**config.mk**
```make
export PLATFORM = ihp-sg13g2
export DESIGN_NAME = regfile_wb_arbiter_flat
export DESIGN_NICKNAME = d
export VERILOG_FILES = /design/src/rtl/regfile_wb_arbiter_if.sv /design/src/rtl/regfile_wb_arbiter.sv /design/src/flat_wrapper.sv
export SDC_FILE = /design/constraint.sdc
export NUM_CORES = 1
export LEC_CHECK = 0
export ABC_AREA = 1
export BUFFER_PORTS_ARGS = -buffer_cell sg13g2_buf_4
export CORE_ASPECT_RATIO = 2
export CORE_MARGIN = 18
export CORE_UTILIZATION = 35
export CTS_CLUSTER_DIAMETER = 120
export CTS_CLUSTER_SIZE = 7
export DETAILED_ROUTE_END_ITERATION = 16
export HOLD_SLACK_MARGIN = 0.03
export MAX_ROUTING_LAYER = Metal4
export PLACE_DENSITY = 0.72
export SYNTH_ARGS = -nofsm -noshare
export SYNTH_HDL_FRONTEND = slang
export SYNTH_SLANG_ARGS = --single-unit
export TNS_END_PERCENT = 20
```
**constraint.sdc**
```tcl
create_clock -name clk -period 1.06 [get_ports clk]
set_input_delay 0.053 -clock clk [delete_from_list [all_inputs] [get_ports clk]]
set_output_delay 0.053 -clock clk [all_outputs]
set_load 0.01 [all_outputs]
```
**src/rtl/regfile_wb_arbiter_if.sv**
```systemverilog
// Writeback bus between the two requesters (ALU, LSU) and the register file write port.
// The arbiter connects through the slave modport; the sources and register file side use master.
interface regfile_wb_arbiter_if #(
   parameter int unsigned ADDR_W = 5,
   parameter int unsigned DATA_W = 32
);
   logic              alu_valid;
   logic [ADDR_W-1:0] alu_addr;
   logic [DATA_W-1:0] alu_data;
   logic              alu_ready;
   logic              lsu_valid;
   logic [ADDR_W-1:0] lsu_addr;
   logic [DATA_W-1:0] lsu_data;
   logic              lsu_ready;
   logic [ADDR_W-1:0] write_addr;
   logic [DATA_W-1:0] write_val;
   logic              w;

   modport master (
      output alu_valid, alu_addr, alu_data, lsu_valid, lsu_addr, lsu_data,
      input  alu_ready, lsu_ready, write_addr, write_val, w
   );

   modport slave (
      input  alu_valid, alu_addr, alu_data, lsu_valid, lsu_addr, lsu_data,
      output alu_ready, lsu_ready, write_addr, write_val, w
   );
endinterface

```
**src/rtl/regfile_wb_arbiter.sv**
```systemverilog
// Two-source writeback arbiter for the register file write port: round-robin or LSU-priority,
// one registered write per cycle, x0 writes suppressed, saturating stall counter.
module regfile_wb_arbiter #(
   parameter int unsigned ADDR_W   = 5,
   parameter int unsigned DATA_W   = 32,
   parameter int unsigned ARB_MODE = 0,
   parameter int unsigned CNT_W    = 8
) (
   input  logic                  clk,
   input  logic                  rst,
   regfile_wb_arbiter_if.slave   bus,
   input  logic                  wb_hold_i,
   output logic                  last_grant_o,
   output logic [CNT_W-1:0]      stall_cnt_o
);
   logic              alu_gnt, lsu_gnt, stall;
   logic [ADDR_W-1:0] write_addr_q;
   logic [DATA_W-1:0] write_val_q;
   logic              w_q;
   logic              last_grant_q;
   logic [CNT_W-1:0]  stall_cnt_q;

   always_comb begin
      alu_gnt = 1'b0;
      lsu_gnt = 1'b0;
      if (!wb_hold_i) begin
         if (bus.alu_valid && bus.lsu_valid) begin
            // Round-robin: the source that did not win last time takes the conflict.
            if (ARB_MODE != 0 || !last_grant_q) begin
               lsu_gnt = 1'b1;
            end else begin
               alu_gnt = 1'b1;
            end
         end else begin
            alu_gnt = bus.alu_valid;
            lsu_gnt = bus.lsu_valid;
         end
      end
   end

   assign stall = (bus.alu_valid && !alu_gnt) || (bus.lsu_valid && !lsu_gnt);

   always_ff @(posedge clk or posedge rst) begin
      if (rst) begin
         write_addr_q <= '0;
         write_val_q  <= '0;
         w_q          <= 1'b0;
         last_grant_q <= 1'b1;
         stall_cnt_q  <= '0;
      end else begin
         w_q <= 1'b0;
         if (alu_gnt) begin
            write_addr_q <= bus.alu_addr;
            write_val_q  <= bus.alu_data;
            w_q          <= (bus.alu_addr != '0);
            last_grant_q <= 1'b0;
         end else if (lsu_gnt) begin
            write_addr_q <= bus.lsu_addr;
            write_val_q  <= bus.lsu_data;
            w_q          <= (bus.lsu_addr != '0);
            last_grant_q <= 1'b1;
         end
         if (stall && stall_cnt_q != '1) begin
            stall_cnt_q <= stall_cnt_q + 1'b1;
         end
      end
   end

   assign bus.alu_ready  = alu_gnt;
   assign bus.lsu_ready  = lsu_gnt;
   assign bus.write_addr = write_addr_q;
   assign bus.write_val  = write_val_q;
   assign bus.w          = w_q;
   assign last_grant_o   = last_grant_q;
   assign stall_cnt_o    = stall_cnt_q;
endmodule

```
**src/flat_wrapper.sv**
```systemverilog
// flat-port wrapper written by rule: the top's interface ports become plain ports
module regfile_wb_arbiter_flat 
#(
   parameter int unsigned ADDR_W   = 5,
   parameter int unsigned DATA_W   = 32,
   parameter int unsigned ARB_MODE = 0,
   parameter int unsigned CNT_W    = 8
)
  (clk, rst, wb_hold_i, last_grant_o, stall_cnt_o, bus_alu_valid, bus_alu_addr, bus_alu_data, bus_lsu_valid, bus_lsu_addr, bus_lsu_data, bus_alu_ready, bus_lsu_ready, bus_write_addr, bus_write_val, bus_w);
  regfile_wb_arbiter_if #(.ADDR_W(ADDR_W), .DATA_W(DATA_W)) bus_i ();
  input  logic clk;
  input  logic rst;
  input  logic wb_hold_i;
  output logic last_grant_o;
  output logic [CNT_W-1:0] stall_cnt_o;
  input wire logic [$bits(bus_i.alu_valid)-1:0] bus_alu_valid;
  input wire logic [$bits(bus_i.alu_addr)-1:0] bus_alu_addr;
  input wire logic [$bits(bus_i.alu_data)-1:0] bus_alu_data;
  input wire logic [$bits(bus_i.lsu_valid)-1:0] bus_lsu_valid;
  input wire logic [$bits(bus_i.lsu_addr)-1:0] bus_lsu_addr;
  input wire logic [$bits(bus_i.lsu_data)-1:0] bus_lsu_data;
  output wire logic [$bits(bus_i.alu_ready)-1:0] bus_alu_ready;
  output wire logic [$bits(bus_i.lsu_ready)-1:0] bus_lsu_ready;
  output wire logic [$bits(bus_i.write_addr)-1:0] bus_write_addr;
  output wire logic [$bits(bus_i.write_val)-1:0] bus_write_val;
  output wire logic [$bits(bus_i.w)-1:0] bus_w;
  assign bus_i.alu_valid = bus_alu_valid;
  assign bus_i.alu_addr = bus_alu_addr;
  assign bus_i.alu_data = bus_alu_data;
  assign bus_i.lsu_valid = bus_lsu_valid;
  assign bus_i.lsu_addr = bus_lsu_addr;
  assign bus_i.lsu_data = bus_lsu_data;
  assign bus_alu_ready = bus_i.alu_ready;
  assign bus_lsu_ready = bus_i.lsu_ready;
  assign bus_write_addr = bus_i.write_addr;
  assign bus_write_val = bus_i.write_val;
  assign bus_w = bus_i.w;
  regfile_wb_arbiter #(.ADDR_W(ADDR_W), .DATA_W(DATA_W), .ARB_MODE(ARB_MODE), .CNT_W(CNT_W)) u_core (.clk(clk), .rst(rst), .bus(bus_i), .wb_hold_i(wb_hold_i), .last_grant_o(last_grant_o), .stall_cnt_o(stall_cnt_o));
endmodule
```
# ---- Word-level counts from Yosys, hierarchy flattened
# Index checks and enable logic that the tools add are counted.
dict set report totals {
  regBits 47
  inputBits 79
  out_inout_bits 49
  word_cells 31
}
dict set report op_classes {
  add_sub_neg 1
  n_eq_ne 1
  muxes 14
  n_reduce_logical 10
}
# cell n
set ops {}
lappend ops {{32-bit two-way mux} 2}
lappend ops {{1-bit two-way mux} 10}
lappend ops {{5-bit two-way mux} 2}
lappend ops {{5-bit nonzero test} 2}
lappend ops {{8-bit by 1-bit adder with 8-bit output (second input constant)} 1}
lappend ops {{8-bit inequality test (second input constant)} 1}
lappend ops {{1-bit logical AND} 4}
lappend ops {{1-bit zero test} 2}
lappend ops {{2-bit nonzero test} 1}
lappend ops {{1-bit logical OR} 1}

# ---- Logic depth before layout (Yosys ltp)
# Gate-level depths: netlist (run 1).
dict set report depth {
  word_depth 7
  mapped_depth 10
  mapped_depth_nobuf 8
}

# ---- Worst setup path after synthesis (run 1)
# Ideal clock, no wire load.
dict set report synth_path {
  path_type {flip-flop to flip-flop}
  startpoint {register u_core.stall_cnt_q[0], in the netlist u_core.stall_cnt_o[0]}
  endpoint {register u_core.stall_cnt_q[0], in the netlist u_core.stall_cnt_o[0]}
  setup_ps 119
  arrival_ps 896
  required_time_ps 941
  slack_ps 45
  stages_incl_launch_ff 7
  synth_period_minus_slack_ps 1015
  cell_sequence {dfrbpq_1 nand2_2 nor3_2 nand4_1 nand2_2 nand2_1 nand2_1}
}
dict set report synth_between {
  elab_chain_cells 2
}
# element line
set synth_lines {}
lappend synth_lines {{from (decl)} regfile_wb_arbiter.sv:21} ;# logic [CNT_W-1:0] stall_cnt_q;
lappend synth_lines {{from (signal assigned)} regfile_wb_arbiter.sv:64} ;# stall_cnt_q <= stall_cnt_q + 1'b1;
lappend synth_lines {{branches (longest 2 deep; another with 8-bit by 1-bit adder with 8-bit output)} --}
# Parallel ways; which one is timed is not known.
# A chain may end at the register's enable or synchronous reset.

# ---- Worst setup path in the final report (run 1)
dict set report layout_path {
  startpoint {register u_core.last_grant_q, in the netlist u_core.last_grant_o}
  endpoint {register u_core.write_addr_q[4], in the netlist u_core.bus.write_addr[4]}
}
dict set report layout_between {
  elab_chain_cells 4
}
# element line
set layout_lines {}
lappend layout_lines {{from (decl)} regfile_wb_arbiter.sv:20} ;# logic last_grant_q;
lappend layout_lines {{from (signal assigned)} regfile_wb_arbiter.sv:48} ;# last_grant_q <= 1'b1;
lappend layout_lines {{from (signal assigned)} regfile_wb_arbiter.sv:56} ;# last_grant_q <= 1'b0;
lappend layout_lines {{from (signal assigned)} regfile_wb_arbiter.sv:61} ;# last_grant_q <= 1'b1;
lappend layout_lines {{1-bit two-way mux} regfile_wb_arbiter.sv:29} ;# if (ARB_MODE != 0 || !last_grant_q) begin
lappend layout_lines {{1-bit two-way mux} regfile_wb_arbiter.sv:27} ;# if (bus.alu_valid && bus.lsu_valid) begin
lappend layout_lines {{1-bit two-way mux} regfile_wb_arbiter.sv:26} ;# if (!wb_hold_i) begin
lappend layout_lines {{5-bit two-way mux / 2-bit nonzero test (equally long branches)} --}
lappend layout_lines {{to (signal assigned)} regfile_wb_arbiter.sv:53} ;# write_addr_q <= bus.alu_addr;
lappend layout_lines {{to (signal assigned)} regfile_wb_arbiter.sv:58} ;# write_addr_q <= bus.lsu_addr;
lappend layout_lines {{to (decl)} regfile_wb_arbiter.sv:17} ;# logic [ADDR_W-1:0] write_addr_q;
# Parallel ways exist; a longest one is shown, timed or not.

==> results.cfg, run 1 <==
[hold_path]
hold_depth = 3
min_to = u_core.bus.write_addr[0]
hold_class = in2reg
hold_start = bus_alu_addr[0]

[synth]
syn_nets = 359
syn-cell-area_um2 = 4195
synth_commonest_cells = nand2_1 (55), dfrbpq_1 (47), o21ai_1 (44)
seq_area_frac_synth_pct = 54.89
post-synth-top-area-fraction_pct = 54.89
ys_types = 19
ys.flop_type = dfrbpq_1
ys_top_cells_by_area = dfrbpq_1 (55%), nand2_1 (9.5%), o21ai_1 (9.5%), a21oi_1 (8.4%), nor2_1 (6.7%)
syn_area_per_cell_um2 = 14.98
synthCells = 280
yosys_warnings = 1
yosysMostFrequentCell = nand2_1
synth-seq-cells = 47
synth_top_area_cell = dfrbpq_1

[routing]
antenna_left = 0
vias = 2393
drt-wirelength-per-cell_um = 25.96
wl_um = 11500
wl_metal2_um = 6948
drt_iter0_markers = 131
drc = 0
drt_pass1_iterations = 4
wl_metal3_um = 4318
viasPerCell = 5.402
routed-wl-metal4_um = 232

[floorplanning]
tap_cells = 0
start_util_pct = 36.13
num_io_pins = 128
std_cell_rows = 40
die_w_um = 113.4
die_y_um = 190.8
dieArea_um2 = 21640
coreArea_um2 = 11610

[worst_setup_path]
end_kind = flop
ff2ff_path_depth = 7
criticalPathCategory = reg2reg
timing.rr.start = u_core.last_grant_o
crit_path_max_fanout = 8
path_cells = nand2_1, nand2_1, buf_1, buf_2, a21oi_1, o21ai_1, o21ai_1
rrSetupSlack_ps = 50
cp-start-kind = flop
reg2reg_to = u_core.bus.write_addr[4]
slowest_delay_ps = 190
worstPathRequired_ps = 1120
slowest_stage = dfrbpq_1
crit_arrival_ps = 1070

[layout]
area_growth_pct = 55.88
fillers = 655
nets = 523
antenna_cells = 0
layout-drive-gt1-share_pct = 36.79
final_area_um2 = 6539
final_cells = 443

[power_and_ir_drop]
p_seq_share_pct = 56.9
comb_power_share_pct = 22.5
power.internal_mw = 4.062
p_clk_share_pct = 20.7
p_total_mw = 5.135
swShare_pct = 20.88
switchingPower_mw = 1.072
powerDensity_nw_per_um2 = 785.2
leakagePower_nw = 368.8
ir_worst_vdd_mv = 5.379

[clock_network]
htree_levels = 3
tritoncts = done
hold_buffers = 0
clkTransAtPathRegs_ps = 30
cts_buffer_depth = 2
cts_buffers = 9
cts_root_buffer = buf_8
cts_num_sinks = 47
clk_latency_ps = 170

[placed_design]
place_ws_ps = -44.67
portBuffers = 127
placed_cells = 429
place.gp.congestion = 0.6859
placed_area_um2 = 6258
dp_hpwl_um = 9679

[sta]
fmax_mhz = 987.2
setup_viol = 0
clock_skew_ps = 2.554
maxSlewHeadroom_pct = 91.07
grt_setup_unrepaired = yes
min_period_ps = 1013
drv_fanout = 0
worst_pin_slew_ps = 223.9
slew_violations = 0
post-route-period-util_pct = 95.56
setup_ws_ps = 47.04
hold_viol_final = 0
fin_tns_setup_ps = 0

[global_routing]
grt_max_degree = 9
grt_pass1_vias = 2486
grt_pass1_wl_um = 17420
grt_util_all_layers_pct = 10.35
grt-ovfl-total = 0
antenna_found_initial = 0

[job]
cap_violations = 0

[run_status]
status = complete, no violations
[layer usage]
layer   vias to the layer above  track usage, %  share of wire, %
Metal4                        0               0               2.0
Metal5                        -               -                 0
Metal3                       39           9.893                38
Metal1                     1288               -                 -
Metal2                     1066           21.28                60
[logic make-up after synthesis]
| kind of cell | count (synthesis) | synth area share, % |
|---|---|---|
| AOI/OAI and AO/OA | 84 | 18.21 |
| xor gates and xnor gates | 3 | 1.038 |
| buffers and inverters | 35 | 5.363 |
| DFF | 47 | 54.89 |
| and+or+nand+nor | 111 | 20.50 |
[placed cells by master (no fill, tap or decap), types with 3 or more instances in the layout]
cell type,n
nand3_1,7
nand2_2,3
o21ai_1,44
inv_1,17
buf_2,15
dfrbpq_1,47
nor2_1,39
a21oi_1,38
nand2_1,54
buf_8,11
buf_1,23
buf_4,130
[stage by stage]
step	hold slack (ps)	utilization (%)
finish	76.80	56.31
global placement	254.4	53.83
CTS	70.55	55.78
floorplan	174.1	-
global route	79.02	56.31
detailed placement	261.6	53.89
[flip-flops by register name, summed over array words and instances (netlist names)]
signal,count
u_core.bus.w,1
u_core.bus.write_addr,5
u_core.last_grant_o,1
u_core.stall_cnt_o,8
u_core.bus.write_val,32
[critical path, delay by kind of cell, from the launching register on]
| family | cells | cell delay (ps) |
|---|---|---|
| AO/OA/AOI/OAI | 3 | 190 |
| buffers and inverters | 2 | 350 |
| flip-flops | 1 | 190 |
| AND/OR/NAND/NOR | 2 | 170 |
[worst max-delay path by stage]
stage / endpoint / slack [ps] / start
5_1_grt: u_core.stall_cnt_o[0] / -20 / u_core.stall_cnt_o[1]
2_1_floorplan: u_core.stall_cnt_o[0] / 50 / u_core.stall_cnt_o[0]
3_3_place_gp: u_core.stall_cnt_o[6] / 70 / u_core.last_grant_o
6_report: u_core.bus.write_addr[4] / 50 / u_core.last_grant_o
4_1_cts: u_core.bus.write_val[28] / 7 / u_core.last_grant_o
3_5_place_dp: u_core.bus.write_val[22] / -40 / bus_alu_valid
[area by class of cell]
type                    count  area [µm²]  area share, %
clock inverters             1       5.443        0.08324
multi-input cells         198        1677          25.64
flip-flops and latches     47        2302          35.21
repair buffers            170        2237          34.21
clock buffers               9       212.3          3.246
inverters                  18       105.2          1.609
[what timing repair did]
item / CTS / global route
hold endpoints to repair: 0 / 0
endpoints found under the setup margin: 9 / 35
resized for setup: 1 / 11
setup buffers: 0 / 4
pin swaps: 0 / 2
[power by group through the flow]
stage	clock network, mW	logic, mW	registers (mW)
6_report	1.06	1.15	2.92
5_1_grt	1.15	1.26	2.95
4_1_cts	1.08	1.16	2.93
3_5_place_dp	0	1.15	2.94
3_3_place_gp	0	1.13	2.94
2_1_floorplan	0	0.364	2.99
Power figures use the tool's default switching activity.
==> run 2, diff against run 1 <==
--- a/config.mk
+++ b/config.mk
@@ -6,16 +6,16 @@
 export NUM_CORES = 1
 export LEC_CHECK = 0
 export ABC_AREA = 1
-export BUFFER_PORTS_ARGS = -buffer_cell sg13g2_buf_4
 export CORE_ASPECT_RATIO = 2
 export CORE_MARGIN = 18
 export CORE_UTILIZATION = 35
 export CTS_CLUSTER_DIAMETER = 120
 export CTS_CLUSTER_SIZE = 7
 export DETAILED_ROUTE_END_ITERATION = 16
+export DONT_BUFFER_PORTS = 1
 export HOLD_SLACK_MARGIN = 0.03
 export MAX_ROUTING_LAYER = Metal4
-export PLACE_DENSITY = 0.72
+export PLACE_DENSITY = 0.58
 export SYNTH_ARGS = -nofsm -noshare
 export SYNTH_HDL_FRONTEND = slang
 export SYNTH_SLANG_ARGS = --single-unit
==> results.cfg, run 2 (same netlist as run 1, synthesis figures left out) <==
[run_status]
status = complete, no violations

[global_routing]
grt_max_degree = 9
grt_pass1_vias = 2333
antenna_found_initial = 0
grt_pass1_wl_um = 17450
grt_util_all_layers_pct = 10.58
grt-ovfl-total = 0

[layout]
area_growth_pct = 32.92
layout_commonest_cell = nand2_1
antenna_cells = 0
largest_reg_flops = 32
layout-drive-gt1-share_pct = 8.847
nets = 453
mostFrequentLayoutCells = nand2_1 (55), dlygate4sd3_1 (52), dfrbpq_1 (47)
fillers = 691

[routing]
drt_iter0_markers = 165
antenna_left = 0
drt_pass1_iterations = 4
drc = 0
wl_um = 11590
drt-wirelength-per-cell_um = 31.07
vias = 2300
viasPerCell = 6.166
wl_metal3_um = 4380
wl_metal2_um = 6861
routed-wl-metal4_um = 348

[worst_setup_path]
worstPathRequired_ps = 1100
ff2ff_path_depth = 7
slowest_delay_ps = 180
slowest_stage = dfrbpq_1
criticalPathCategory = reg2reg
reg2reg_to = u_core.bus.write_val[27]
rrSetupSlack_ps = 80
path_cells = nand2_1, nand2_1, inv_1, buf_4, buf_2, a21oi_1, o21ai_1
crit_path_max_fanout = 7
crit_path_frequent_cell = nand2_1
cp-start-kind = flop
timing.rr.start = u_core.last_grant_o
crit_arrival_ps = 1020
end_kind = flop

[job]
cap_violations = 0

[sta]
worst_pin_slew_ps = 225.1
grt_setup_unrepaired = yes
fmax_mhz = 1021
hold_viol_final = 0
fin_tns_setup_ps = 0
setup_viol = 0
maxSlewHeadroom_pct = 91.02
clock_skew_ps = 1.240
hold_ws_ps = 35.62
post-route-period-util_pct = 92.40
slew_violations = 0
drv_fanout = 0
min_period_ps = 979.4

[placed_design]
portBuffers = 0
place.gp.congestion = 0.6764
dp_hpwl_um = 9055

[power_and_ir_drop]
p_clk_share_pct = 22.0
ir_worst_vdd_mv = 4.014
power.internal_mw = 3.751
switchingPower_mw = 1.001
leakagePower_nw = 413.2
comb_power_share_pct = 14.9
p_seq_share_pct = 63.1
powerDensity_nw_per_um2 = 852.4
swShare_pct = 21.07

[hold_path]
min_to = u_core.bus.write_val[0]
hold_depth = 2
hold_start = bus_alu_data[0]
hold_class = in2reg

[floorplanning]
std_cell_rows = 40
coreArea_um2 = 11610
tap_cells = 0
num_io_pins = 128
dieArea_um2 = 21640
start_util_pct = 36.13
die_y_um = 190.8
die_w_um = 113.4

[clock_network]
cts_num_sinks = 47
cts_buffers = 9
cts_setup_buffers = 0
htree_levels = 3
clk_latency_ps = 170
clkTransAtPathRegs_ps = 30
cts_root_buffer = buf_8
tritoncts = done
cts_buffer_depth = 2
run 2: changes by cell type in the layout (fill, tap and decap cells not counted), sizes merged:
cell / previous run / this run
buf: 179 / 57
dlygate4sd3: 0 / 52
run 2: worst max-delay path by stage:
stage / start / to / slack [ps] / cells after the start
after floorplan: u_core.stall_cnt_o[0] / u_core.stall_cnt_o[0] / 50 / 6
after global placement: u_core.last_grant_o / u_core.bus.write_val[27] / 70 / 7
after detailed placement: u_core.last_grant_o / u_core.bus.write_val[27] / 60 / 7
after CTS: u_core.last_grant_o / bus_lsu_ready / 40 / 5
after global routing: u_core.last_grant_o / u_core.bus.write_addr[2] / -20 / 7
final: u_core.last_grant_o / u_core.bus.write_val[27] / 80 / 7
run 2: what timing repair did:
action / CTS / global route
gates resized for setup: 0 / 6
hold buffers: 49 / 3
endpoints found under the setup margin: 0 / 20
hold endpoints to repair: 30 / 2
run 2: worst max-delay path: cells and delay by family (launching register included):
family / cells / cell delay, ps
buffers and inverters: 3 / 400
AO/OA/AOI/OAI: 2 / 130
AND/OR/NAND/NOR: 2 / 140
flip-flops: 1 / 180
run 2: area by class of cell:
| class | instances | area (µm²) | area share, % |
|---|---|---|---|
| clock inverters | 1 | 5.443 | 0.09762 |
| multi-input cells | 198 | 1673 | 30.00 |
| clock buffers | 9 | 212.3 | 3.807 |
| inverters | 18 | 99.79 | 1.790 |
| repair buffers | 100 | 1283 | 23.01 |
| flip-flops and latches | 47 | 2302 | 41.30 |
run 2: power groups by stage:
| stage | Clock, mW | Sequential [mW] | Combinational (mW) |
|---|---|---|---|
| 2_1_floorplan | 0 | 2.99 | 0.364 |
| 3_3_place_gp | 0 | 3.03 | 0.569 |
| 3_5_place_dp | 0 | 3.03 | 0.583 |
| 4_1_cts | 1.08 | 3.01 | 0.700 |
| 5_1_grt | 1.14 | 3.04 | 0.797 |
| 6_report | 1.04 | 3.00 | 0.710 |
run 2: metal layers:
metal	GRT usage, %	vias up	share of wire [%]
Metal4	0.1289	0	3.0
Metal3	10.03	62	38
Metal2	21.71	1090	59
Metal5	-	-	0
Metal1	-	1148	-
run 2: per-stage QoR:
step / utilization (%) / power (mW) / cells / setup WS [ps] / cell area, µm²
2_1_floorplan: - / 3.352 / 280 / 45.13 / 4197
3_3_place_gp: 38.64 / 3.595 / 311 / 73.72 / 4487
3_5_place_dp: 38.64 / 3.609 / 311 / 64.14 / 4487
4_1_cts: 47.41 / 4.789 / 370 / 43.98 / 5505
5_1_grt: 48.02 / 4.976 / 373 / -23.48 / 5576
6_report: 48.02 / 4.753 / 373 / 80.61 / 5576
==> run 3, diff against run 2 <==
--- a/config.mk
+++ b/config.mk
@@ -14,8 +14,7 @@
 export DETAILED_ROUTE_END_ITERATION = 16
 export DONT_BUFFER_PORTS = 1
 export HOLD_SLACK_MARGIN = 0.03
-export MAX_ROUTING_LAYER = Metal4
-export PLACE_DENSITY = 0.58
+export PLACE_DENSITY = 0.61
 export SYNTH_ARGS = -nofsm -noshare
 export SYNTH_HDL_FRONTEND = slang
 export SYNTH_SLANG_ARGS = --single-unit
==> results.cfg, run 3 (same netlist as run 1, synthesis figures left out) <==
[run_status]
status = complete, no violations

[clock_network]
cts_root_buffer = buf_8
htree_levels = 3
tritoncts = done
cts_buffers = 9
clkTransAtPathRegs_ps = 30
clk_latency_ps = 180
cts_buffer_depth = 2
cts_num_sinks = 47

[sta]
slew_violations = 0
fin_tns_setup_ps = 0
hold_viol_final = 0
drv_fanout = 0
hold_ws_ps = 40.46
setup_ws_ps = 76.01
setup_viol = 0
worst_pin_slew_ps = 191.6
clock_skew_ps = 2.439
min_period_ps = 984.0
grt_setup_unrepaired = yes
post-route-period-util_pct = 92.83
maxSlewHeadroom_pct = 92.36
fmax_mhz = 1016

[routing]
drt_iter0_markers = 138
wl_metal2_um = 6618
antenna_left = 0
drc = 0
viasPerCell = 5.977
vias = 2289
drt_pass1_iterations = 4
wl_um = 11610
wl_metal3_um = 4353
routed-wl-metal4_um = 635
drt-wirelength-per-cell_um = 30.31

[global_routing]
grt_pass1_wl_um = 17060
grt_util_all_layers_pct = 7.598
grt_max_degree = 9
antenna_found_initial = 0
grt-ovfl-total = 0
grt_pass1_vias = 2235

[placed_design]
place_ws_ps = 28.44
placed_cells = 312
place.gp.congestion = 0.5374
dp_hpwl_um = 8848
placed_area_um2 = 4503
portBuffers = 0

[layout]
largest_reg_flops = 32
final_area_um2 = 5730
layout_commonest_cell = dlygate4sd3_1
mostFrequentLayoutCells = dlygate4sd3_1 (58), nand2_1 (55), dfrbpq_1 (47)
multi_input_area_um2 = 1673
final_cells = 383
register_area_um2 = 2302
fillers = 682
antenna_cells = 0
nets = 463
area_growth_pct = 36.59
fin_util_pct = 49.34
layout-drive-gt1-share_pct = 9.922

[worst_setup_path]
slowest_delay_ps = 180
slowest_stage = dfrbpq_1
crit_family = buffers and inverters
rrSetupSlack_ps = 110
reg2reg_to = u_core.stall_cnt_o[6]
ff2ff_path_depth = 7
crit_arrival_ps = 930
cp-start-kind = flop
path_cells = nand2_1, nand2_1, inv_1, buf_4, buf_1, buf_1
worstPathRequired_ps = 1010
crit_cells = 6
criticalPathCategory = reg2out
end_kind = output pin
path_buf_inv = 4
crit_path_max_fanout = 8
timing.rr.start = u_core.stall_cnt_o[0]

[floorplanning]
start_util_pct = 36.13
std_cell_rows = 40
die_y_um = 190.8
dieArea_um2 = 21640
num_io_pins = 128
coreArea_um2 = 11610
die_w_um = 113.4
tap_cells = 0

[power_and_ir_drop]
p_total_mw = 4.796
powerDensity_nw_per_um2 = 837.1
leakagePower_nw = 408.5
ir_worst_vdd_mv = 5.392

[hold_path]
hold_start = bus_lsu_data[30]
min_to = u_core.bus.write_val[30]
hold_depth = 2
hold_class = in2reg

[job]
cap_violations = 0
==> run 3: cell count changes in the layout (fill, tap and decap cells not counted) <==
cell           change
buf_1              -1
buf_2              +5
buf_4              -2
buf_8              +2
dlygate4sd3_1      +6
==> run 3: metal layers <==
metal / vias to the layer above / track usage [%] / share of wire [%]
Metal1: 1173 / - / -
Metal2: 1029 / 21.52 / 57
Metal3: 87 / 9.791 / 38
Metal4: 0 / 0.3222 / 5.5
Metal5: - / 0 / 0
==> run 3: worst max path at each step <==
stage / slack, ps / end / start
final: 80 / bus_alu_ready / u_core.last_grant_o
after global routing: -2 / bus_alu_ready / u_core.last_grant_o
after CTS: 20 / u_core.bus.write_addr[3] / u_core.last_grant_o
after detailed placement: 30 / u_core.bus.write_val[24] / u_core.last_grant_o
after global placement: 80 / u_core.stall_cnt_o[5] / u_core.last_grant_o
after floorplan: 50 / u_core.stall_cnt_o[0] / u_core.stall_cnt_o[0]
==> run 3: cell type report <==
cell class                      instances  area share [%]
Clock inverter                          1         0.09500
Clock buffer                            9           3.705
Multi-Input combinational cell        198           29.20
Sequential cell                        47           40.18
Inverter                               18           1.742
Timing Repair Buffer                  110           25.08
==> run 3: what timing repair did <==
item | in CTS | in global routing
hold buffers | 56 | 2
hold endpoints to repair | 36 | 2
gates resized for setup | 0 | 9
endpoints found under the setup margin | 0 | 33
setup buffers | 0 | 3
==> run 3: report_power, final <==
| part | internal (mW) | total, mW | switching, mW |
|---|---|---|---|
| logic | 0.357 | 0.736 | 0.379 |
| clock network | 0.626 | 1.06 | 0.437 |
| registers | 2.79 | 3.00 | 0.211 |
